This run uses the ASAP7 PDK with modified .lib files. The gates' delay, capacitance and power values were changed, so the results differ from those of the original ASAP7. The other PDK files (.lef, .gds, wire RC) are unchanged.

File: src/rtl/down_sampling_pkg.sv
// Shared definitions for the 2x2 max-pooling down-sampler.
//   smax      : signed max at MAX_W bits; callers sign-extend into it and
//               truncate back, so any DATA_WIDTH <= MAX_W works unchanged.
//   OUT_LEN   : output pixels per line for the default geometry.
//   LB_DEPTH  : line-buffer entries for the default geometry.
//   lb_depth / idx_w : the same quantities for an arbitrary instance.
//   mark_t    : output marker bundle {sop, eop, sof, eof}.
package down_sampling_pkg;

    localparam int DEF_DATA_WIDTH  = 8;
    localparam int DEF_STRING_LEN  = 224;
    localparam int DEF_CHANNEL_NUM = 3;

    localparam int OUT_LEN  = DEF_STRING_LEN / 2;
    localparam int LB_DEPTH = DEF_CHANNEL_NUM * DEF_STRING_LEN / 2;
    localparam int MAX_W    = 32;

    typedef struct packed {
        logic sop;
        logic eop;
        logic sof;
        logic eof;
    } mark_t;

    function automatic logic signed [MAX_W-1:0] smax(input logic signed [MAX_W-1:0] a,
                                                     input logic signed [MAX_W-1:0] b);
        return (a > b) ? a : b;
    endfunction

    function automatic int lb_depth(input int len, input int ch);
        return ch * (len / 2);
    endfunction

    // Index width that never collapses to zero bits for single-entry ranges.
    function automatic int idx_w(input int n);
        return (n > 1) ? $clog2(n) : 1;
    endfunction

endpackage

File: src/rtl/down_sampling_pool_line_buf.sv
// pool_line_buf: simple dual-port RAM holding the horizontally pooled even row.
//   clk              : write and read clock
//   wr_en/addr/data  : write port
//   rd_en/addr       : read request; rd_data updates one cycle later and
//                      holds its value until the next read request.
// Deep buffers go to block RAM, shallow ones stay in fabric registers.
module pool_line_buf #(
    parameter int DATA_WIDTH = 8,
    parameter int DEPTH      = 336,
    parameter int AW         = 9
) (
    input  logic                  clk,
    input  logic                  wr_en,
    input  logic [AW-1:0]         wr_addr,
    input  logic [DATA_WIDTH-1:0] wr_data,
    input  logic                  rd_en,
    input  logic [AW-1:0]         rd_addr,
    output logic [DATA_WIDTH-1:0] rd_data
);

    if (DEPTH >= 32) begin : g_bram
        (* ramstyle = "M10K" *) logic [DATA_WIDTH-1:0] mem [DEPTH];

        always_ff @(posedge clk) begin
            if (wr_en) mem[wr_addr] <= wr_data;
            if (rd_en) rd_data <= mem[rd_addr];
        end
    end else begin : g_regs
        (* ramstyle = "logic" *) logic [DATA_WIDTH-1:0] mem [DEPTH];

        always_ff @(posedge clk) begin
            if (wr_en) mem[wr_addr] <= wr_data;
            if (rd_en) rd_data <= mem[rd_addr];
        end
    end

endmodule

File: src/rtl/down_sampling.sv
// down_sampling: 2x2 stride-2 per-channel max pooling on a channel-interleaved
// signed pixel stream, fixed 2-cycle latency, no backpressure.
//   clk, reset_n                 : clock, asynchronous active-low reset
//   data_i, valid_i              : input sample and qualifier
//   sop_i/eop_i, sof_i/eof_i     : input line / frame markers
//   data_o, data_valid_o         : pooled sample and qualifier
//   sop_o/eop_o, sof_o/eof_o     : output line / frame markers
// Even rows: horizontal max per channel goes into the line buffer.
// Odd rows: horizontal max is combined with the stored value and emitted.
module down_sampling
    import down_sampling_pkg::*;
#(
    parameter int DATA_WIDTH  = 8,
    parameter int STRING_LEN  = 224,
    parameter int CHANNEL_NUM = 3
) (
    input  logic                         clk,
    input  logic                         reset_n,
    input  logic signed [DATA_WIDTH-1:0] data_i,
    input  logic                         valid_i,
    input  logic                         sop_i,
    input  logic                         eop_i,
    input  logic                         sof_i,
    input  logic                         eof_i,
    output logic signed [DATA_WIDTH-1:0] data_o,
    output logic                         data_valid_o,
    output logic                         sop_o,
    output logic                         eop_o,
    output logic                         sof_o,
    output logic                         eof_o
);

    localparam int DEPTH  = lb_depth(STRING_LEN, CHANNEL_NUM);
    localparam int AW     = idx_w(DEPTH);
    localparam int CW     = idx_w(CHANNEL_NUM);
    localparam int LW     = idx_w(STRING_LEN);
    localparam int STAGES = 2;

    // Line end is implied by the column counter; eop_i carries no extra info.
    logic unused_eop;
    assign unused_eop = eop_i;

    logic [CW-1:0] chan_cnt;
    logic [LW-1:0] col_cnt;
    logic          row_par;
    logic          armed;
    logic          first_pend;   // next output is the first of the frame
    logic          eof_seen;     // eof_i seen earlier on the current odd row

    logic signed [DATA_WIDTH-1:0] hold    [CHANNEL_NUM];
    logic signed [DATA_WIDTH-1:0] lb_hold [CHANNEL_NUM];
    logic signed [DATA_WIDTH-1:0] lb_rdata;
    logic                         rd_pend;
    logic [CW-1:0]                rd_ch;

    // Position of the current sample after sop/sof resync.
    logic          take, fire, rd_en, wr_en;
    logic [CW-1:0] c_ch;
    logic [LW-1:0] c_col;
    logic          c_row, col_odd, last_ch, last_col;
    logic [AW-1:0] addr;
    logic signed [DATA_WIDTH-1:0] hmax, lb_val, res;
    mark_t         mk;

    logic [STAGES:1]              vld_pipe;
    logic signed [DATA_WIDTH-1:0] s1_data;
    mark_t                        s1_mk, out_mk;

    always_comb begin
        take     = valid_i & (armed | sof_i);
        c_ch     = (sop_i | sof_i) ? '0 : chan_cnt;
        c_col    = (sop_i | sof_i) ? '0 : col_cnt;
        c_row    = sof_i ? 1'b0 : row_par;
        col_odd  = c_col[0];
        last_ch  = (c_ch == CW'(CHANNEL_NUM - 1));
        last_col = (c_col == LW'(STRING_LEN - 1));
        addr     = AW'(c_col >> 1) * AW'(CHANNEL_NUM) + AW'(c_ch);

        rd_en = take & ~col_odd & c_row;
        wr_en = take & col_odd & ~c_row;
        fire  = take & col_odd & c_row;

        hmax = DATA_WIDTH'(smax(MAX_W'(hold[c_ch]), MAX_W'(data_i)));
        // With one channel the pending read belongs to this very sample and
        // has not been copied into lb_hold yet, so forward it.
        lb_val = (rd_pend && rd_ch == c_ch) ? lb_rdata : lb_hold[c_ch];
        res    = DATA_WIDTH'(smax(MAX_W'(lb_val), MAX_W'(hmax)));

        mk.sop = (c_col == LW'(1)) && (c_ch == '0);
        mk.eop = last_col & last_ch;
        mk.sof = first_pend;
        mk.eof = last_col & last_ch & (eof_seen | eof_i);
    end

    pool_line_buf #(
        .DATA_WIDTH(DATA_WIDTH),
        .DEPTH     (DEPTH),
        .AW        (AW)
    ) u_line_buf (
        .clk    (clk),
        .wr_en  (wr_en),
        .wr_addr(addr),
        .wr_data(hmax),
        .rd_en  (rd_en),
        .rd_addr(addr),
        .rd_data(lb_rdata)
    );

    // Sample storage needs no reset: every entry is written before use.
    always_ff @(posedge clk) begin
        if (take && !col_odd) hold[c_ch] <= data_i;
        if (take && rd_pend)  lb_hold[rd_ch] <= lb_rdata;
    end

    always_ff @(posedge clk or negedge reset_n) begin
        if (!reset_n) begin
            chan_cnt   <= '0;
            col_cnt    <= '0;
            row_par    <= 1'b0;
            armed      <= 1'b0;
            first_pend <= 1'b0;
            eof_seen   <= 1'b0;
            rd_pend    <= 1'b0;
            rd_ch      <= '0;
        end else if (take) begin
            if (last_ch) begin
                chan_cnt <= '0;
                col_cnt  <= last_col ? '0 : c_col + LW'(1);
                row_par  <= (last_col) ? ~c_row : c_row;
            end else begin
                chan_cnt <= c_ch + CW'(1);
                col_cnt  <= c_col;
                row_par  <= c_row;
            end

            rd_pend <= rd_en;
            rd_ch   <= c_ch;

            // eof on an even row means an odd line count: drop the frame tail.
            if (sof_i)                armed <= 1'b1;
            else if (eof_i && !c_row) armed <= 1'b0;

            if (sof_i)     first_pend <= 1'b1;
            else if (fire) first_pend <= 1'b0;

            if (fire && mk.eop) eof_seen <= 1'b0;
            else if (eof_i)     eof_seen <= c_row;
            else if (sof_i)     eof_seen <= 1'b0;
        end
    end

    always_ff @(posedge clk or negedge reset_n) begin
        if (!reset_n) begin
            vld_pipe <= '0;
            s1_data  <= '0;
            s1_mk    <= '0;
            data_o   <= '0;
            out_mk   <= '0;
        end else begin
            vld_pipe <= {vld_pipe[STAGES-1:1], fire};
            s1_data  <= res;
            s1_mk    <= fire ? mk : '0;
            data_o   <= s1_data;
            out_mk   <= s1_mk;
        end
    end

    assign data_valid_o = vld_pipe[STAGES];
    assign sop_o        = out_mk.sop;
    assign eop_o        = out_mk.eop;
    assign sof_o        = out_mk.sof;
    assign eof_o        = out_mk.eof;

endmodule

File: config.mk
export PLATFORM = asap7
export DESIGN_NAME = down_sampling
export DESIGN_NICKNAME = d
export VERILOG_FILES = /design/src/rtl/down_sampling_pkg.sv /design/src/rtl/down_sampling_pool_line_buf.sv /design/src/rtl/down_sampling.sv
export SDC_FILE = /design/constraint.sdc
export NUM_CORES = 2
export LEC_CHECK = 0
export BC_NLDM_LIB_FILES = /design/modified/asap7sc7p5t_AO_RVT_FF_nldm_211120.lib /design/modified/asap7sc7p5t_INVBUF_RVT_FF_nldm_220122.lib /design/modified/asap7sc7p5t_OA_RVT_FF_nldm_211120.lib /design/modified/asap7sc7p5t_SIMPLE_RVT_FF_nldm_211120.lib /design/modified/asap7sc7p5t_SEQ_RVT_FF_nldm_220123.lib
export CAP_MARGIN = 15
export CELL_PAD_IN_SITES_DETAIL_PLACEMENT = 1
export CELL_PAD_IN_SITES_GLOBAL_PLACEMENT = 2
export CORE_MARGIN = 2
export CORE_UTILIZATION = 43
export CORNER = BC
export DETAILED_ROUTE_END_ITERATION = 6
export DONT_BUFFER_PORTS = 1
export GPL_TIMING_DRIVEN = 0
export PLACE_DENSITY_LB_ADDON = 0.1
export SLEW_MARGIN = 20
export SYNTH_ARGS = -nofsm -noshare
export SYNTH_HDL_FRONTEND = slang
export SYNTH_SLANG_ARGS = --single-unit
File: constraint.sdc
# times in ps, capacitances in fF
create_clock -name clk -period 590 [get_ports clk]
set_clock_uncertainty 10 [all_clocks]
set_input_delay 29.5 -clock clk [delete_from_list [all_inputs] [get_ports clk]]
set_output_delay 29.5 -clock clk [all_outputs]
set_load 0.5 [all_outputs]
File: asap7_excerpts/config.mk
# Some lines of asap7/config.mk
# A value set with ?= is a default, which the design's own settings replace.
export DONT_USE_CELLS          = *x1p*_ASAP7* *xp*_ASAP7*
export DONT_USE_CELLS          += SDF* ICG*
export MIN_ROUTING_LAYER       ?= M2
export MIN_CLK_ROUTING_LAYER   ?= M4
export MAX_ROUTING_LAYER       ?= M7
File: asap7_excerpts/tech.lef
# Some lines of asap7/lef/asap7_tech_1x_201209.lef
LAYER M2
  TYPE ROUTING ;
  DIRECTION HORIZONTAL ;
  WIDTH 0.018 ;
  PITCH 0.045 0.036 ;
END M2
LAYER M3
  TYPE ROUTING ;
  DIRECTION VERTICAL ;
  PITCH 0.036 ;
  WIDTH 0.018 ;
END M3
LAYER M4
  TYPE ROUTING ;
  DIRECTION HORIZONTAL ;
  PITCH 0.048 ;
  WIDTH 0.024 ;
END M4
LAYER M5
  TYPE ROUTING ;
  DIRECTION VERTICAL ;
  PITCH 0.048 ;
  WIDTH 0.024 ;
END M5
LAYER M6
  TYPE ROUTING ;
  DIRECTION HORIZONTAL ;
  PITCH 0.064 ;
  WIDTH 0.032 ;
END M6
LAYER M7
  TYPE ROUTING ;
  DIRECTION VERTICAL ;
  PITCH 0.064 ;
  WIDTH 0.032 ;
  TYPE ROUTING ;
  DIRECTION VERTICAL ;
END M7
# Some lines of asap7/lef/asap7sc7p5t_28_R_1x_220121a.lef
SITE asap7sc7p5t
  CLASS CORE ;
  SIZE 0.054 BY 0.270 ;
END asap7sc7p5t
File: asap7_excerpts/setRC.tcl
# Some lines of asap7/setRC.tcl
# kohm/um and fF/um, for estimates until the routed wires are extracted.
set_layer_rc -layer M2 -resistance 4.62311E-02 -capacitance 1.84542E-01
set_layer_rc -layer M3 -resistance 3.63251E-02 -capacitance 1.53955E-01
set_layer_rc -layer M4 -resistance 2.03083E-02 -capacitance 1.89434E-01
set_layer_rc -layer M5 -resistance 1.93005E-02 -capacitance 1.71593E-01
set_layer_rc -layer M6 -resistance 1.18619E-02 -capacitance 1.76146E-01
set_layer_rc -layer M7 -resistance 1.25311E-02 -capacitance 1.47030E-01
set_wire_rc -signal -resistance 3.23151E-02 -capacitance 1.73323E-01
set_wire_rc -clock -resistance 5.13971E-02 -capacitance 1.44549E-01
File: asap7_excerpts/modified/cells.lib
/* modified .lib (not the original values) */
/* An excerpt, not the whole library; the values are the modified ones that the flow read. Cells:
   for some kinds of gate, the type with the most total area after synthesis. It also covers part of
   the worst setup path after layout. Delay tables are given for some arcs of that path, cut to the
   rows and columns near its slews and loads. Where several tables fit an arc's edges, the slowest
   sets its delay; tables that set no delay on this path are left out. The other tables are samples,
   cut to their first index points. All files have the units and conditions of the first. Everything
   else is left out. */
/* /design/modified/asap7sc7p5t_AO_RVT_FF_nldm_211120.lib (modified) */
library (asap7sc7p5t_AO_RVT_FF_nldm_211120) {
  delay_model : table_lookup;
  capacitive_load_unit (1,ff);
  leakage_power_unit : "1pW";
  time_unit : "1ps";
  voltage_unit : "1V";
  input_threshold_pct_fall : 50;
  input_threshold_pct_rise : 50;
  nom_voltage : 0.77;
  output_threshold_pct_fall : 50;
  output_threshold_pct_rise : 50;
  slew_lower_threshold_pct_fall : 10;
  slew_lower_threshold_pct_rise : 10;
  slew_upper_threshold_pct_fall : 90;
  slew_upper_threshold_pct_rise : 90;
  lu_table_template (delay_template_7x7_x1) {
    variable_1 : input_net_transition;
    variable_2 : total_output_net_capacitance;
  }
  power_lut_template (power_template_7x7_x1) {
    variable_1 : input_transition_time;
    variable_2 : total_output_net_capacitance;
  }
  cell (AO21x1_ASAP7_75t_R) {
    area : 0.08748;
    leakage_power () {
      value : 60.6912;
    }
    pin (Y) {
      direction : output;
      function : "(A1 * A2) + (B)";
      timing () {
        related_pin : "A1";
        timing_sense : positive_unate;
        timing_type : combinational;
        cell_rise (delay_template_7x7_x1) {
          index_1 ("5, 10");
          index_2 ("0.72, 1.44");
          values ( \
            "10.9519, 12.9723", \
            "11.7317, 13.7554" \
          );
        }
      }
      internal_power () {
        related_pin : "B";
        when : "(!A1 * !A2)";
        rise_power (power_template_7x7_x1) {
          index_1 ("5, 10");
          index_2 ("0.72, 1.44, 2.88");
          values ( \
            "0.171897, 0.179984, 0.186997", \
            "0.163643, 0.170298, 0.177556" \
          );
        }
      }
    }
    pin (A1) {
      direction : input;
      capacitance : 0.533207;
      rise_capacitance : 0.533207;
      fall_capacitance : 0.525973;
    }
    pin (A2) {
      direction : input;
      capacitance : 0.545389;
      rise_capacitance : 0.545389;
      fall_capacitance : 0.545241;
    }
    pin (B) {
      direction : input;
      capacitance : 0.545638;
      rise_capacitance : 0.539063;
      fall_capacitance : 0.545638;
    }
  }
}
/* /design/modified/asap7sc7p5t_INVBUF_RVT_FF_nldm_220122.lib (modified) */
library (asap7sc7p5t_INVBUF_RVT_FF_nldm_211120) {
  lu_table_template (delay_template_7x7_x1) {
    variable_1 : input_net_transition;
    variable_2 : total_output_net_capacitance;
  }
  cell (BUFx2_ASAP7_75t_R) {
    area : 0.0729;
    leakage_power () {
      value : 76.5412;
    }
    pin (Y) {
      direction : output;
      function : "A";
      timing () {
        related_pin : "A";
        timing_sense : positive_unate;
        timing_type : combinational;
        cell_rise (delay_template_7x7_x1) {
          index_1 ("5, 10");
          index_2 ("2.88, 5.76");
          values ( \
            "12.8739, 16.3599", \
            "14.1796, 17.6677" \
          );
        }
      }
    }
    pin (A) {
      direction : input;
      capacitance : 0.571272;
      rise_capacitance : 0.571272;
      fall_capacitance : 0.570939;
    }
  }
  cell (INVx1_ASAP7_75t_R) {
    area : 0.04374;
    leakage_power () {
      value : 43.0534;
    }
    pin (Y) {
      direction : output;
      function : "!A";
      timing () {
        related_pin : "A";
        timing_sense : negative_unate;
        timing_type : combinational;
        cell_rise (delay_template_7x7_x1) {
          index_1 ("20, 40, 80");
          index_2 ("1.44, 2.88, 5.76");
          values ( \
            "6.81721, 9.48384, 13.97", \
            "9.07786, 12.65, 18.0591", \
            "12.2662, 17.028, 24.3099" \
          );
        }
      }
    }
    pin (A) {
      direction : input;
      capacitance : 0.676879;
      rise_capacitance : 0.676841;
      fall_capacitance : 0.676879;
    }
  }
}
/* /design/modified/asap7sc7p5t_OA_RVT_FF_nldm_211120.lib (modified) */
library (asap7sc7p5t_OA_RVT_FF_nldm_211120) {
  lu_table_template (delay_template_7x7_x1) {
    variable_1 : input_net_transition;
    variable_2 : total_output_net_capacitance;
  }
  cell (OA211x2_ASAP7_75t_R) {
    area : 0.11664;
    leakage_power () {
      value : 156.015;
    }
    pin (Y) {
      direction : output;
      function : "(A1 * B * C) + (A2 * B * C)";
    }
    pin (A1) {
      direction : input;
      capacitance : 0.508696;
      rise_capacitance : 0.504441;
      fall_capacitance : 0.508696;
    }
    pin (A2) {
      direction : input;
      capacitance : 0.536194;
      rise_capacitance : 0.535863;
      fall_capacitance : 0.536194;
    }
    pin (B) {
      direction : input;
      capacitance : 0.410796;
      rise_capacitance : 0.410796;
      fall_capacitance : 0.404474;
    }
    pin (C) {
      direction : input;
      capacitance : 0.420425;
      rise_capacitance : 0.420425;
      fall_capacitance : 0.412793;
    }
  }
  cell (OA21x2_ASAP7_75t_R) {
    area : 0.10206;
    pin (Y) {
      direction : output;
      function : "(A1 * B) + (A2 * B)";
      timing () {
        related_pin : "A2";
        timing_sense : positive_unate;
        timing_type : combinational;
        cell_rise (delay_template_7x7_x1) {
          index_1 ("10, 20, 40");
          index_2 ("1.44, 2.88");
          values ( \
            "9.62371, 11.0963", \
            "11.2049, 12.6737", \
            "13.3682, 14.8753" \
          );
        }
      }
    }
    pin (A1) {
      direction : input;
      capacitance : 0.581256;
      rise_capacitance : 0.573513;
      fall_capacitance : 0.581256;
    }
    pin (A2) {
      direction : input;
      capacitance : 0.609581;
      rise_capacitance : 0.609581;
      fall_capacitance : 0.609516;
    }
    pin (B) {
      direction : input;
      capacitance : 0.598142;
      rise_capacitance : 0.598142;
      fall_capacitance : 0.591497;
    }
  }
}
/* /design/modified/asap7sc7p5t_SIMPLE_RVT_FF_nldm_211120.lib (modified) */
library (asap7sc7p5t_SIMPLE_RVT_FF_nldm_250407) {
  lu_table_template (delay_template_7x7) {
    variable_1 : input_net_transition;
    variable_2 : total_output_net_capacitance;
  }
  power_lut_template (power_template_7x7) {
    variable_1 : input_transition_time;
    variable_2 : total_output_net_capacitance;
  }
  cell (AND3x1_ASAP7_75t_R) {
    area : 0.08748;
    cell_leakage_power : 61.2582;
    leakage_power () {
      value : 61.2582;
    }
    pin (Y) {
      direction : output;
      function : "(A * B * C)";
      timing () {
        related_pin : "C";
        timing_sense : positive_unate;
        timing_type : combinational;
        cell_rise (delay_template_7x7) {
          index_1 ("20, 40");
          index_2 ("0.72, 1.44");
          values ( \
            "14.252, 16.2087", \
            "15.5473, 17.5587" \
          );
        }
      }
    }
    pin (A) {
      direction : input;
      capacitance : 0.542257;
      rise_capacitance : 0.54151;
      fall_capacitance : 0.542257;
    }
    pin (B) {
      direction : input;
      capacitance : 0.508331;
      rise_capacitance : 0.508331;
      fall_capacitance : 0.499059;
    }
    pin (C) {
      direction : input;
      capacitance : 0.535696;
      rise_capacitance : 0.535696;
      fall_capacitance : 0.525787;
    }
  }
  cell (FAx1_ASAP7_75t_R) {
    area : 0.20412;
    pin (CON) {
      direction : output;
      function : "(!A * !B) + (!A * !CI) + (!B * !CI)";
      timing () {
        related_pin : "A";
        timing_sense : negative_unate;
        timing_type : combinational;
        when : "(!B * CI)";
        cell_fall (delay_template_7x7) {
          index_1 ("20, 40");
          index_2 ("1.44, 2.88, 5.76");
          values ( \
            "15.1417, 20.2864, 30.5117", \
            "17.8725, 23.5278, 33.9713" \
          );
        }
      }
    }
    pin (SN) {
      direction : output;
      function : "(A * B * !CI) + (A * !B * CI) + (!A * B * CI) + (!A * !B * !CI)";
    }
    pin (A) {
      direction : input;
      capacitance : 1.75722;
      rise_capacitance : 1.75722;
      fall_capacitance : 1.7556;
    }
    pin (B) {
      direction : input;
      capacitance : 1.9281;
      rise_capacitance : 1.92529;
      fall_capacitance : 1.9281;
    }
    pin (CI) {
      direction : input;
      capacitance : 1.42011;
      rise_capacitance : 1.41817;
      fall_capacitance : 1.42011;
    }
  }
  cell (MAJx2_ASAP7_75t_R) {
    area : 0.13122;
    cell_leakage_power : 95.3158;
    leakage_power () {
      value : 95.3158;
    }
    pin (Y) {
      direction : output;
      function : "(A * B) + (A * C) + (B * C)";
    }
    pin (A) {
      direction : input;
      capacitance : 0.567677;
      rise_capacitance : 0.567677;
      fall_capacitance : 0.567413;
    }
    pin (B) {
      direction : input;
      capacitance : 1.0756;
      rise_capacitance : 1.0661;
      fall_capacitance : 1.0756;
    }
    pin (C) {
      direction : input;
      capacitance : 0.926272;
      rise_capacitance : 0.924079;
      fall_capacitance : 0.926272;
    }
  }
  cell (NAND2x1_ASAP7_75t_R) {
    area : 0.08748;
    cell_leakage_power : 89.0878;
    leakage_power () {
      value : 89.0878;
    }
    pin (Y) {
      direction : output;
      function : "(!A) + (!B)";
      timing () {
        related_pin : "A";
        timing_sense : negative_unate;
        timing_type : combinational;
        cell_fall (delay_template_7x7) {
          index_1 ("40, 80");
          index_2 ("2.88, 5.76, 11.52");
          values ( \
            "10.8376, 15.6852, 24.2471", \
            "13.0799, 19.0576, 28.9005" \
          );
        }
      }
    }
    pin (A) {
      direction : input;
      capacitance : 0.863184;
      rise_capacitance : 0.863184;
      fall_capacitance : 0.836248;
    }
    pin (B) {
      direction : input;
      capacitance : 0.86444;
      rise_capacitance : 0.863152;
      fall_capacitance : 0.86444;
    }
  }
  cell (NOR2x1_ASAP7_75t_R) {
    area : 0.08748;
    cell_leakage_power : 41.2856;
    leakage_power () {
      value : 41.2856;
    }
    pin (Y) {
      direction : output;
      function : "(!A * !B)";
      internal_power () {
        related_pin : "B";
        rise_power (power_template_7x7) {
          index_1 ("5, 10");
          index_2 ("0.72, 1.44, 2.88");
          values ( \
            "0.897477, 0.918217, 0.934899", \
            "0.874417, 0.891617, 0.914284" \
          );
        }
      }
    }
    pin (A) {
      direction : input;
      capacitance : 1.04586;
      rise_capacitance : 1.01064;
      fall_capacitance : 1.04586;
    }
    pin (B) {
      direction : input;
      capacitance : 1.06002;
      rise_capacitance : 1.06002;
      fall_capacitance : 1.05814;
    }
  }
  cell (NOR2x2_ASAP7_75t_R) {
    area : 0.1458;
    pin (Y) {
      direction : output;
      function : "(!A * !B)";
      timing () {
        related_pin : "B";
        timing_sense : negative_unate;
        timing_type : combinational;
        cell_fall (delay_template_7x7) {
          index_1 ("10, 20");
          index_2 ("11.52, 23.04");
          values ( \
            "17.5905, 29.7202", \
            "20.4111, 32.5822" \
          );
        }
      }
    }
    pin (A) {
      direction : input;
      capacitance : 2.02398;
      rise_capacitance : 1.95723;
      fall_capacitance : 2.02398;
    }
    pin (B) {
      direction : input;
      capacitance : 2.13752;
      rise_capacitance : 2.13752;
      fall_capacitance : 2.13347;
    }
  }
  cell (OR3x1_ASAP7_75t_R) {
    area : 0.08748;
    cell_leakage_power : 98.289;
    leakage_power () {
      value : 98.289;
    }
    pin (Y) {
      direction : output;
      function : "(A) + (B) + (C)";
    }
    pin (A) {
      direction : input;
      capacitance : 0.444513;
      rise_capacitance : 0.444513;
      fall_capacitance : 0.443678;
    }
    pin (B) {
      direction : input;
      capacitance : 0.416967;
      rise_capacitance : 0.408993;
      fall_capacitance : 0.416967;
    }
    pin (C) {
      direction : input;
      capacitance : 0.439462;
      rise_capacitance : 0.430551;
      fall_capacitance : 0.439462;
    }
  }
  cell (OR4x1_ASAP7_75t_R) {
    area : 0.10206;
    pin (Y) {
      direction : output;
      function : "(A) + (B) + (C) + (D)";
      timing () {
        related_pin : "C";
        timing_sense : positive_unate;
        timing_type : combinational;
        cell_rise (delay_template_7x7) {
          index_1 ("5, 10");
          index_2 ("2.88, 5.76");
          values ( \
            "11.0789, 16.0527", \
            "12.0722, 17.0481" \
          );
        }
      }
    }
    pin (A) {
      direction : input;
      capacitance : 0.446712;
      rise_capacitance : 0.446712;
      fall_capacitance : 0.445658;
    }
    pin (B) {
      direction : input;
      capacitance : 0.417279;
      rise_capacitance : 0.409458;
      fall_capacitance : 0.417279;
    }
    pin (C) {
      direction : input;
      capacitance : 0.416387;
      rise_capacitance : 0.407773;
      fall_capacitance : 0.416387;
    }
    pin (D) {
      direction : input;
      capacitance : 0.428701;
      rise_capacitance : 0.419336;
      fall_capacitance : 0.428701;
    }
  }
  cell (TIEHIx1_ASAP7_75t_R) {
    area : 0.04374;
    cell_leakage_power : 1.107;
    leakage_power () {
      value : 1.107;
    }
    pin (H) {
      direction : output;
      function : "1";
    }
  }
  cell (XNOR2x2_ASAP7_75t_R) {
    area : 0.16038;
    cell_leakage_power : 165.171;
    leakage_power () {
      value : 165.171;
    }
    pin (Y) {
      direction : output;
      function : "(A * B) + (!A * !B)";
      timing () {
        related_pin : "A";
        timing_sense : non_unate;
        timing_type : combinational;
        cell_rise (delay_template_7x7) {
          index_1 ("5, 10, 20");
          index_2 ("1.44, 2.88, 5.76");
          values ( \
            "13.6853, 15.1818, 17.8685", \
            "14.4479, 15.9479, 18.6319", \
            "15.7825, 17.2806, 19.9716" \
          );
        }
      }
    }
    pin (A) {
      direction : input;
      capacitance : 1.02813;
      rise_capacitance : 1.02204;
      fall_capacitance : 1.02813;
    }
    pin (B) {
      direction : input;
      capacitance : 0.963623;
      rise_capacitance : 0.963623;
      fall_capacitance : 0.872306;
    }
  }
}
/* /design/modified/asap7sc7p5t_SEQ_RVT_FF_nldm_220123.lib (modified) */
library (asap7sc7p5t_SEQ_RVT_FF_nldm_220123) {
  lu_table_template (delay_template_7x7) {
    variable_1 : input_net_transition;
    variable_2 : total_output_net_capacitance;
  }
  power_lut_template (passive_power_template_7x1) {
    variable_1 : input_transition_time;
  }
  cell (DFFHQNx1_ASAP7_75t_R) {
    area : 0.2916;
    leakage_power () {
      value : 198.921;
    }
    pin (QN) {
      direction : output;
      function : "IQN";
      timing () {
        related_pin : "CLK";
        timing_sense : non_unate;
        timing_type : rising_edge;
        cell_rise (delay_template_7x7) {
          index_1 ("5, 10");
          index_2 ("0.72, 1.44");
          values ( \
            "34.43, 37.8279", \
            "36.0344, 39.3917" \
          );
        }
      }
    }
    pin (CLK) {
      direction : input;
      capacitance : 0.459369;
      rise_capacitance : 0.455355;
      fall_capacitance : 0.459369;
      internal_power () {
        when : "(!D * !QN)";
        fall_power (passive_power_template_7x1) {
          index_1 ("5, 10");
          values ( \
            "0.744537, 0.738527" \
          );
        }
      }
    }
    pin (D) {
      direction : input;
      capacitance : 0.546788;
      rise_capacitance : 0.546788;
      fall_capacitance : 0.544945;
    }
    ff (IQN,IQNN) {
      clocked_on : "CLK";
      next_state : "!D";
    }
  }
}
Results with the modified .lib:
After elaboration in Yosys (flattened, before gate mapping) --
Memory sizes are Yosys's and may differ from the RTL's. A register that Yosys moved wholly into a read port is not among the register bits. Cells that the tools add are included.
Operators by class: $add $sub $neg 3, multiply operators 1, order comparisons 2, eq/ne operators 4, multiplexer cells 25, bitwise logic cells 13, reductions and logical operators 15
Operator list (count):
- 8-bit two-way mux | 6
- 8-bit greater-than comparator | 2
- 1-bit two-way mux | 16
- 9-bit by 2-bit adder with 9-bit output | 1
- 7-bit by 2-bit multiplier with 9-bit output, second input constant | 1
- 8-bit by 1-bit adder with 8-bit output, second input constant | 1
- 1-bit AND | 8
- 8-bit by 1-bit == test with 1-bit output, second input constant | 1
- 8-bit == test, second input constant | 1
- 1-bit logical AND | 6
- 2-bit AND reduction | 3
- 2-bit two-way mux | 2
- 4-bit two-way mux | 1
- 2-bit nonzero test | 2
- 1-bit bitwise OR | 3
- 3-bit nonzero test | 1
- 2-bit by 1-bit adder with 2-bit output, second input constant | 1
- 2-bit == test | 1
- 2-bit == test, second input constant | 1
- 1-bit logical NOT | 2
- 2-bit logical NOT | 1
- 1-bit inverter | 2
Storage, ports and cells: flip-flop bits (word level) 43, RAM bits 2736, input bits 15, output and inout port bits 13, logic and storage cells 85, memories 3
Memory list:
- u_line_buf.g_bram.mem | words 336, bits a word 8, read ports 1, clocked after Yosys merged registers in 1, write ports 1, line down_sampling_pool_line_buf.sv:22 | (* ramstyle = "M10K" *) logic [DATA_WIDTH-1:0] mem [DEPTH];
- hold | words 3, bits a word 8, read ports 1, clocked after Yosys merged registers in 0, write ports 1, line down_sampling.sv:50 | logic signed [DATA_WIDTH-1:0] hold [CHANNEL_NUM];
- lb_hold | words 3, bits a word 8, read ports 1, clocked after Yosys merged registers in 0, write ports 1, line down_sampling.sv:51 | logic signed [DATA_WIDTH-1:0] lb_hold [CHANNEL_NUM];

Depth between registers and ports, before layout --
depth in word-level cells 7, mapped depth 26, mapped depth without buffers 17

Hierarchy --
Synthesis repeated with hierarchy kept, for this count alone.
Unflattened totals: cell total of the unflattened synthesis 14773, area total of the unflattened synthesis 1890.326 µm²
By module, submodules not included:
- pool_line_buf | instances 1, cells an instance 14135, area an instance 1807.993 µm², seq. area each 786.154 µm²
- down_sampling | instances 1, cells an instance 638, area an instance 82.333 µm², seq. area each 30.297 µm²

Worst setup path before layout --
OpenSTA, ideal clock, no wires.
path kind input to register, start input port sof_i, end memory u_line_buf.g_bram.mem[139][0], setup time 15.3 ps, arrival 414.0 ps, required time 564.7 ps, setup slack 150.7 ps, stages 25, buffers on the path 12, cells stage by stage BUFx6f NOR2x2 BUFx3 BUFx2 BUFx2 BUFx2 BUFx2 BUFx2 NAND2x1 FAx1 INVx1 OR3x1 OA21x2 AO21x1 AO31x2 OR2x2 BUFx3 XNOR2x2 AND4x1 BUFx2 BUFx2 AND3x1 BUFx2 BUFx3 AO21x1
Between the ends: cells in the longest elaborated chain, start to end 6, elaborated cells on any way between the ends 16, classes of those cells 1 x add/sub; 1 x mul; 1 x order compare; 6 x mux; 6 x bitwise; 1 x memory
RTL lines:
- start: declaration | line down_sampling.sv:23 | input logic sof_i,
- parallel branches: the longest is 6 deep, another holds 7-bit by 2-bit multiplier with 9-bit output
- end: declaration | line down_sampling_pool_line_buf.sv:22
Parallel ways; which one is timed is not known.

Worst setup path after layout --
start input port sop_i, end register u_line_buf.rd_data[5], read port of u_line_buf.g_bram.mem
Between the ends: cells in the longest elaborated chain, start to end 5, elaborated cells on any way between the ends 8, classes of those cells 1 x add/sub; 1 x mul; 2 x mux; 4 x bitwise
RTL lines:
- start: declaration | line down_sampling.sv:21 | input logic sop_i,
- 1-bit bitwise OR * | line down_sampling.sv:71, down_sampling.sv:72
- parallel branches: the longest is 4 deep, another holds 7-bit by 2-bit multiplier with 9-bit output
- end: declaration | line down_sampling_pool_line_buf.sv:18 | output logic [DATA_WIDTH-1:0] rd_data
Every way passes the cells marked *. A chain may end at the register's enable or synchronous reset.

Cells and area after synthesis, for the excerpt's cell types --
Cells by type:
- DFFHQNx1 | count 2744, total area 800.150 µm²
- AO21x1 | count 3808, total area 333.124 µm²
- NOR2x1 | count 2728, total area 238.645 µm²
- AND3x1 | count 1572, total area 137.519 µm²
- BUFx2 | count 1637, total area 119.337 µm²
- OA211x2 | count 731, total area 85.264 µm²
- OR3x1 | count 631, total area 55.200 µm²
- NAND2x1 | count 168, total area 14.697 µm²
- OA21x2 | count 91, total area 9.287 µm²
- INVx1 | count 150, total area 6.561 µm²
- OR4x1 | count 21, total area 2.143 µm²
- XNOR2x2 | count 12, total area 1.925 µm²
- MAJx2 | count 5, total area 0.656 µm²
- FAx1 | count 1, total area 0.204 µm²
- NOR2x2 | count 1, total area 0.146 µm²
- TIEHIx1 | count 1, total area 0.044 µm²
- types not in the excerpt (29) | count 1187, total area 127.881 µm²
- total | count 15488, total area 1932.783 µm²

Worst setup path after layout, arc by arc --
With extracted wires. A load is pins plus wire; the timer also models wire resistance, so a delay can differ from the table's value at that load.
Launch: path kind input to register, arrival at the input port 29.5 ps
Arcs:
- BUFx2 | pins A->Y, edges rise->rise, wire delay to the input 0.1 ps, slew at the input 0.2 ps, load capacitance 4.28 fF, cell delay 13.0 ps, output arrival 42.6 ps
- NOR2x2 | pins B->Y, edges rise->fall, wire delay to the input 0.6 ps, slew at the input 14.1 ps, load capacitance 13.18 fF, cell delay 18.3 ps, output arrival 61.5 ps
- BUFx3 | pins A->Y, edges fall->fall, wire delay to the input 2.9 ps, slew at the input 37.5 ps, load capacitance 18.16 fF, cell delay 24.3 ps, output arrival 88.8 ps
- BUFx4 | pins A->Y, edges fall->fall, wire delay to the input 14.2 ps, slew at the input 52.9 ps, load capacitance 45.75 fF, cell delay 46.6 ps, output arrival 149.6 ps
- BUFx2 | pins A->Y, edges fall->fall, wire delay to the input 5.6 ps, slew at the input 62.0 ps, load capacitance 23.56 fF, cell delay 32.4 ps, output arrival 187.6 ps
- BUFx3 | pins A->Y, edges fall->fall, wire delay to the input 28.1 ps, slew at the input 101.2 ps, load capacitance 20.24 fF, cell delay 37.5 ps, output arrival 253.2 ps
- BUFx2 | pins A->Y, edges fall->fall, wire delay to the input 4.3 ps, slew at the input 38.4 ps, load capacitance 16.25 fF, cell delay 26.1 ps, output arrival 283.6 ps
- NAND2x1 | pins A->Y, edges fall->rise, wire delay to the input 18.9 ps, slew at the input 69.6 ps, load capacitance 1.94 fF, cell delay 18.9 ps, output arrival 321.4 ps
- FAx1 | pins A->CON, edges rise->fall, wire delay to the input 0.2 ps, slew at the input 20.8 ps, load capacitance 3.69 fF, cell delay 23.0 ps, output arrival 344.6 ps
- INVx1 | pins A->Y, edges fall->rise, wire delay to the input 0.7 ps, slew at the input 38.3 ps, load capacitance 3.15 fF, cell delay 12.7 ps, output arrival 358.0 ps
- AO31x2 | pins B->Y, edges rise->rise, wire delay to the input 0.4 ps, slew at the input 16.6 ps, load capacitance 9.21 fF, cell delay 25.5 ps, output arrival 383.9 ps
- NAND2x1 | pins A->Y, edges rise->fall, wire delay to the input 8.3 ps, slew at the input 40.7 ps, load capacitance 3.90 fF, cell delay 12.4 ps, output arrival 404.6 ps
- BUFx2 | pins A->Y, edges fall->fall, wire delay to the input 0.4 ps, slew at the input 20.8 ps, load capacitance 19.76 fF, cell delay 22.1 ps, output arrival 427.1 ps
- BUFx2 | pins A->Y, edges fall->fall, wire delay to the input 24.3 ps, slew at the input 86.8 ps, load capacitance 26.85 fF, cell delay 42.9 ps, output arrival 494.3 ps
- BUFx2 | pins A->Y, edges fall->fall, wire delay to the input 22.3 ps, slew at the input 93.7 ps, load capacitance 23.81 fF, cell delay 35.4 ps, output arrival 552.0 ps
- OA211x2 | pins C->Y, edges fall->fall, wire delay to the input 41.5 ps, slew at the input 136.7 ps, load capacitance 0.85 fF, cell delay 36.0 ps, output arrival 629.5 ps
- OR3x1 | pins C->Y, edges fall->fall, wire delay to the input 0.1 ps, slew at the input 7.8 ps, load capacitance 0.94 fF, cell delay 13.6 ps, output arrival 643.2 ps
- NAND2x1 | pins A->Y, edges fall->rise, wire delay to the input 0.1 ps, slew at the input 7.4 ps, load capacitance 6.98 fF, cell delay 16.3 ps, output arrival 659.6 ps
- AND3x1 | pins C->Y, edges rise->rise, wire delay to the input 3.3 ps, slew at the input 36.0 ps, load capacitance 0.55 fF, cell delay 14.8 ps, output arrival 677.8 ps
- OR4x1 | pins C->Y, edges rise->rise, wire delay to the input 0.0 ps, slew at the input 6.9 ps, load capacitance 5.28 fF, cell delay 14.4 ps, output arrival 692.2 ps
- OA21x2 | pins A2->Y, edges rise->rise, wire delay to the input 2.8 ps, slew at the input 25.0 ps, load capacitance 0.60 fF, cell delay 10.9 ps, output arrival 705.9 ps
End of the path: arrival 705.9 ps, required time 660.3 ps, setup slack -45.6 ps

Results with the modified .lib:
==> flow_summary.toml <==
[synth]
synth_fa_ha_area_frac = 0.000445
ys.flop_type = "DFFHQNx1"
ys_top_cells_by_area = "DFFHQNx1 (41%), AO21x1 (17%), NOR2x1 (12%), AND3x1 (7.1%), BUFx2 (6.2%)"
synth.distinct_cells = 45
synthArstFlopShare = 0.0154
synth_top_cell_by_area = "DFFHQNx1"
synth_area_sq_mm = 0.00193
seq_area_frac_synth = 0.422
synth_compound_area_frac = 0.232
synth_comb_area_leader = "simple AND/OR/NAND/NOR gates"
synth_area_per_cell_sq_um = 0.125
yosys.area_share.simple = 0.273
synth_top_area_frac = 0.414
ys_ff_latch = 2787
yosys_warnings = 1
syn_inst = 15500
synth_xor_area_frac = 0.00186

[hold_path]
min_path_type = "reg -> reg"

[timing]
fmax_mhz = 1570
postLayoutSetupSlackWorst_ps = -45.6
worst_pin_slew_ps = 211
final_max_slew_viol_count = 0
rsz0062_at_grt = "false"
whs_ps = 14.9
relSlewSlack = 0.342
setup_viol = 475
finalCritPeriodShare = 1.08
hold_viol_final = 0
min_period_ps = 636

[worst_setup_path]
critPathKind = "in -> reg"
critPathRequiredTime_ps = 660
critPathLaunchType = "input port"
path_buf_inv = 10
path_common_cell = "BUFx2"
max_stage_delay_ps = 47
end_kind = "flop"
cp.arrival_ps = 706
path_cells = "BUFx2 > NOR2x2 > BUFx3 > BUFx4 > BUFx2 > BUFx3 > BUFx2 > NAND2x1 > FAx1 > INVx1 > AO31x2 > NAND2x1 > BUFx2 > BUFx2 > BUFx2 > OA211x2 > OR3x1 > NAND2x1 > AND3x1 > OR4x1 > OA21x2"
cpMaxStageDelayCell = "BUFx4"
path_delay_family = "buffers and inverters"
critical_path.max_fanout = 19

[floorplan]
dieArea_sq_mm = 0.00505
design.core.area_sq_mm = 0.00447
rows = 247
die_h_um = 71.0
die_x_um = 71.0
num_io_pins = 28
start_util = 0.433

[clock_network]
clkSinkCount = 2787
cts_tree = "built"
cts.path.max_buffers = 4
clock_latency_ps = 102
cts-htree-levels = 4
path_clk_slew_ps = 12
cts_buffers = 155
cts_root_buf = "BUFx16f"

[drt]
wl_per_cell_um = 7.31
wl_m3_mm = 51.2
routed-wl-m4_mm = 25.7
vias = 185000
drc_errors = 0
routed_via_density = 11.1
antenna_left = 0
dr.pass1.iters = 6
wl_m2_mm = 33.0
drt-initial-drc-count = 5588
routed_wl_mm = 122

[placed_design]
gp_congestion = 0.778
place_ws_ps = -138
placed_area_sq_mm = 0.00196
portBuffers = 0
dpl.hpwl_mm = 85.8
dpl.cell_count = 16300

[layout]
syn_to_final_growth_pct = 6.31
fin_cells = 16700
final_area_sq_mm = 0.00205
n_antenna_cell = 0
fin_nets = 15900
final_layout_size_suffix_gt1_frac = 0.242
fin_util = 0.460
fillers = 28800

[outcome]
outcome = "finished, violations left"
failed_checks = "negative setup slack"

[grt]
grt_start_max_net_pins = 44
grt_pass1_vias = 135000
grt.total_usage = 0.275
grt_pass1_wl_mm = 145
grt.overflow.total = 0

[pwr]
leakagePower_nw = 1510
vdd_drop_max_mv = 4.65
power_density_mw_per_mm2 = 10200

[run]
maxCapViolCount = 0
## worst register-to-register path: stages, from the launching register on
cell and delay, ps:
DFFASRHQNx1 39, BUFx3 18, OR3x1 15, BUFx2 10
BUFx2 10, BUFx2 10, BUFx3 14, BUFx2 18
BUFx2 20, MAJx2 20, OR2x2 10, BUFx2 11
FAx1 26, INVx1 13, AO31x2 21, AND2x2 32
BUFx2 30, BUFx2 48, BUFx2 49, OA211x2 59
OR3x1 13, AND3x1 16, OR3x1 17, NAND2x1 10
AOI221x1 26, AOI22x1 16
## logic make-up after synthesis
logic type | Yosys count
other | 1
xor gates and xnor gates | 22
adders and majority gates | 6
buffers and inverters | 1890
AOI/OAI and AO/OA | 4792
and+or+nand+nor | 5990
DFF | 2787
## path summary, 6_finish.rpt
kind                                    startpoint  slack (ps)                               to  depth (start not counted)
max                                          sop_i         -46  u_line_buf.rd_data[5]$_DFFE_PP_                         21
min                          vld_pipe[1]$_DFF_PN0_          15            vld_pipe[2]$_DFF_PN0_                          1
max reg2reg                chan_cnt[1]$_DFFE_PN0P_        -0.2  u_line_buf.rd_data[6]$_DFFE_PP_                         25
min reg2reg                  vld_pipe[1]$_DFF_PN0_          15            vld_pipe[2]$_DFF_PN0_                          1
max in group asynchronous                  reset_n         502                  sop_o$_DFF_PN0_                         10
min in group asynchronous                  reset_n          27             s1_data[1]$_DFF_PN0_                         10
## power breakdown
| group | leakage, nW | internal (W) | switching [W] | total [W] |
|---|---|---|---|---|
| clock network | 76.4 | 0.00546 | 0.00273 | 0.00819 |
| registers | 455 | 0.00732 | 0.0000461 | 0.00737 |
| logic | 984 | 0.00151 | 0.00399 | 0.00550 |
| total | 1510 | 0.0143 | 0.00677 | 0.0211 |
## state kept, by name, indices dropped and copies added, names as in the netlist, 4 cells and up
name and flops:
col_cnt 8, s1_mk 4, s1_data 8, lb_hold 24, u_line_buf.rd_data 8, u_line_buf.g_bram.mem 2688, hold 24, data_o 8
## layout by cell type (no fill, tap or decap), types with 23 or more instances in the layout
cell type,count
AND2x2,386
AND3x1,1572
AO21x1,3808
AOI21x1,44
BUFx12,23
BUFx2,1829
BUFx24,144
BUFx3,97
BUFx8,28
DFFASRHQNx1,43
DFFHQNx1,2744
INVx1,150
INVx3,25
NAND2x1,168
NOR2x1,2728
OA211x2,731
OA21x2,91
OAI21x1,56
OR2x2,415
OR3x1,631
TIEHIx1,43
## through the flow
stage	TNS (ps)	total power [W]
2_1_floorplan	0	0.0103
3_3_place_gp	-238382	0.0126
3_5_place_dp	-246622	0.0126
4_1_cts	0	0.0205
5_1_grt	0	0.0208
6_report	-5093	0.0211
## layout make-up
| class | instances | area [sq um] | area share |
|---|---|---|---|
| Clock buffer | 232 | 80.2 | 0.0390 |
| Tie cell | 43 | 1.88 | 0.000915 |
| Clock inverter | 43 | 5.34 | 0.00260 |
| Timing Repair Buffer | 178 | 13.0 | 0.00632 |
| Tap cell | 743 | 21.7 | 0.0105 |
| Inverter | 150 | 6.56 | 0.00319 |
| Sequential cell | 2787 | 816 | 0.397 |
| Multi-Input combinational cell | 10800 | 981 | 0.477 |
| Buffer | 1739 | 129 | 0.0627 |
## cell usage after synthesis (10+ instances only)
library cell  instances
AO21x1             3808
DFFHQNx1           2744
NOR2x1             2728
BUFx2              1637
AND3x1             1572
OA211x2             731
OR3x1               631
OR2x2               415
AND2x2              386
NAND2x1             168
INVx1               150
BUFx3                94
OA21x2               91
OAI21x1              56
AOI21x1              44
DFFASRHQNx1          43
OR4x1                21
AND5x1               20
AND4x1               17
AO221x1              12
XNOR2x2              12
AND2x4               11
NAND3x1              10
## routing by layer
layer	up-vias	GRT usage	part of all wire
M6	59	0.00525	0.0061
M1	53400	-	-
M7	-	0.000793	0.00084
M4	4880	0.221	0.21
M2	103000	0.493	0.27
M5	615	0.152	0.094
M3	23500	0.498	0.42
## repair_timing
| item | in CTS | in global routing |
|---|---|---|
| gates resized for setup | 0 | 4 |
| endpoints found under the hold margin | 544 | 0 |
| hold buffers | 177 | 0 |
| setup buffers | 1 | 0 |
| pin swaps | 1 | 0 |
| setup endpoints to repair | 186 | 385 |
(Power assumes the default switching activity.)
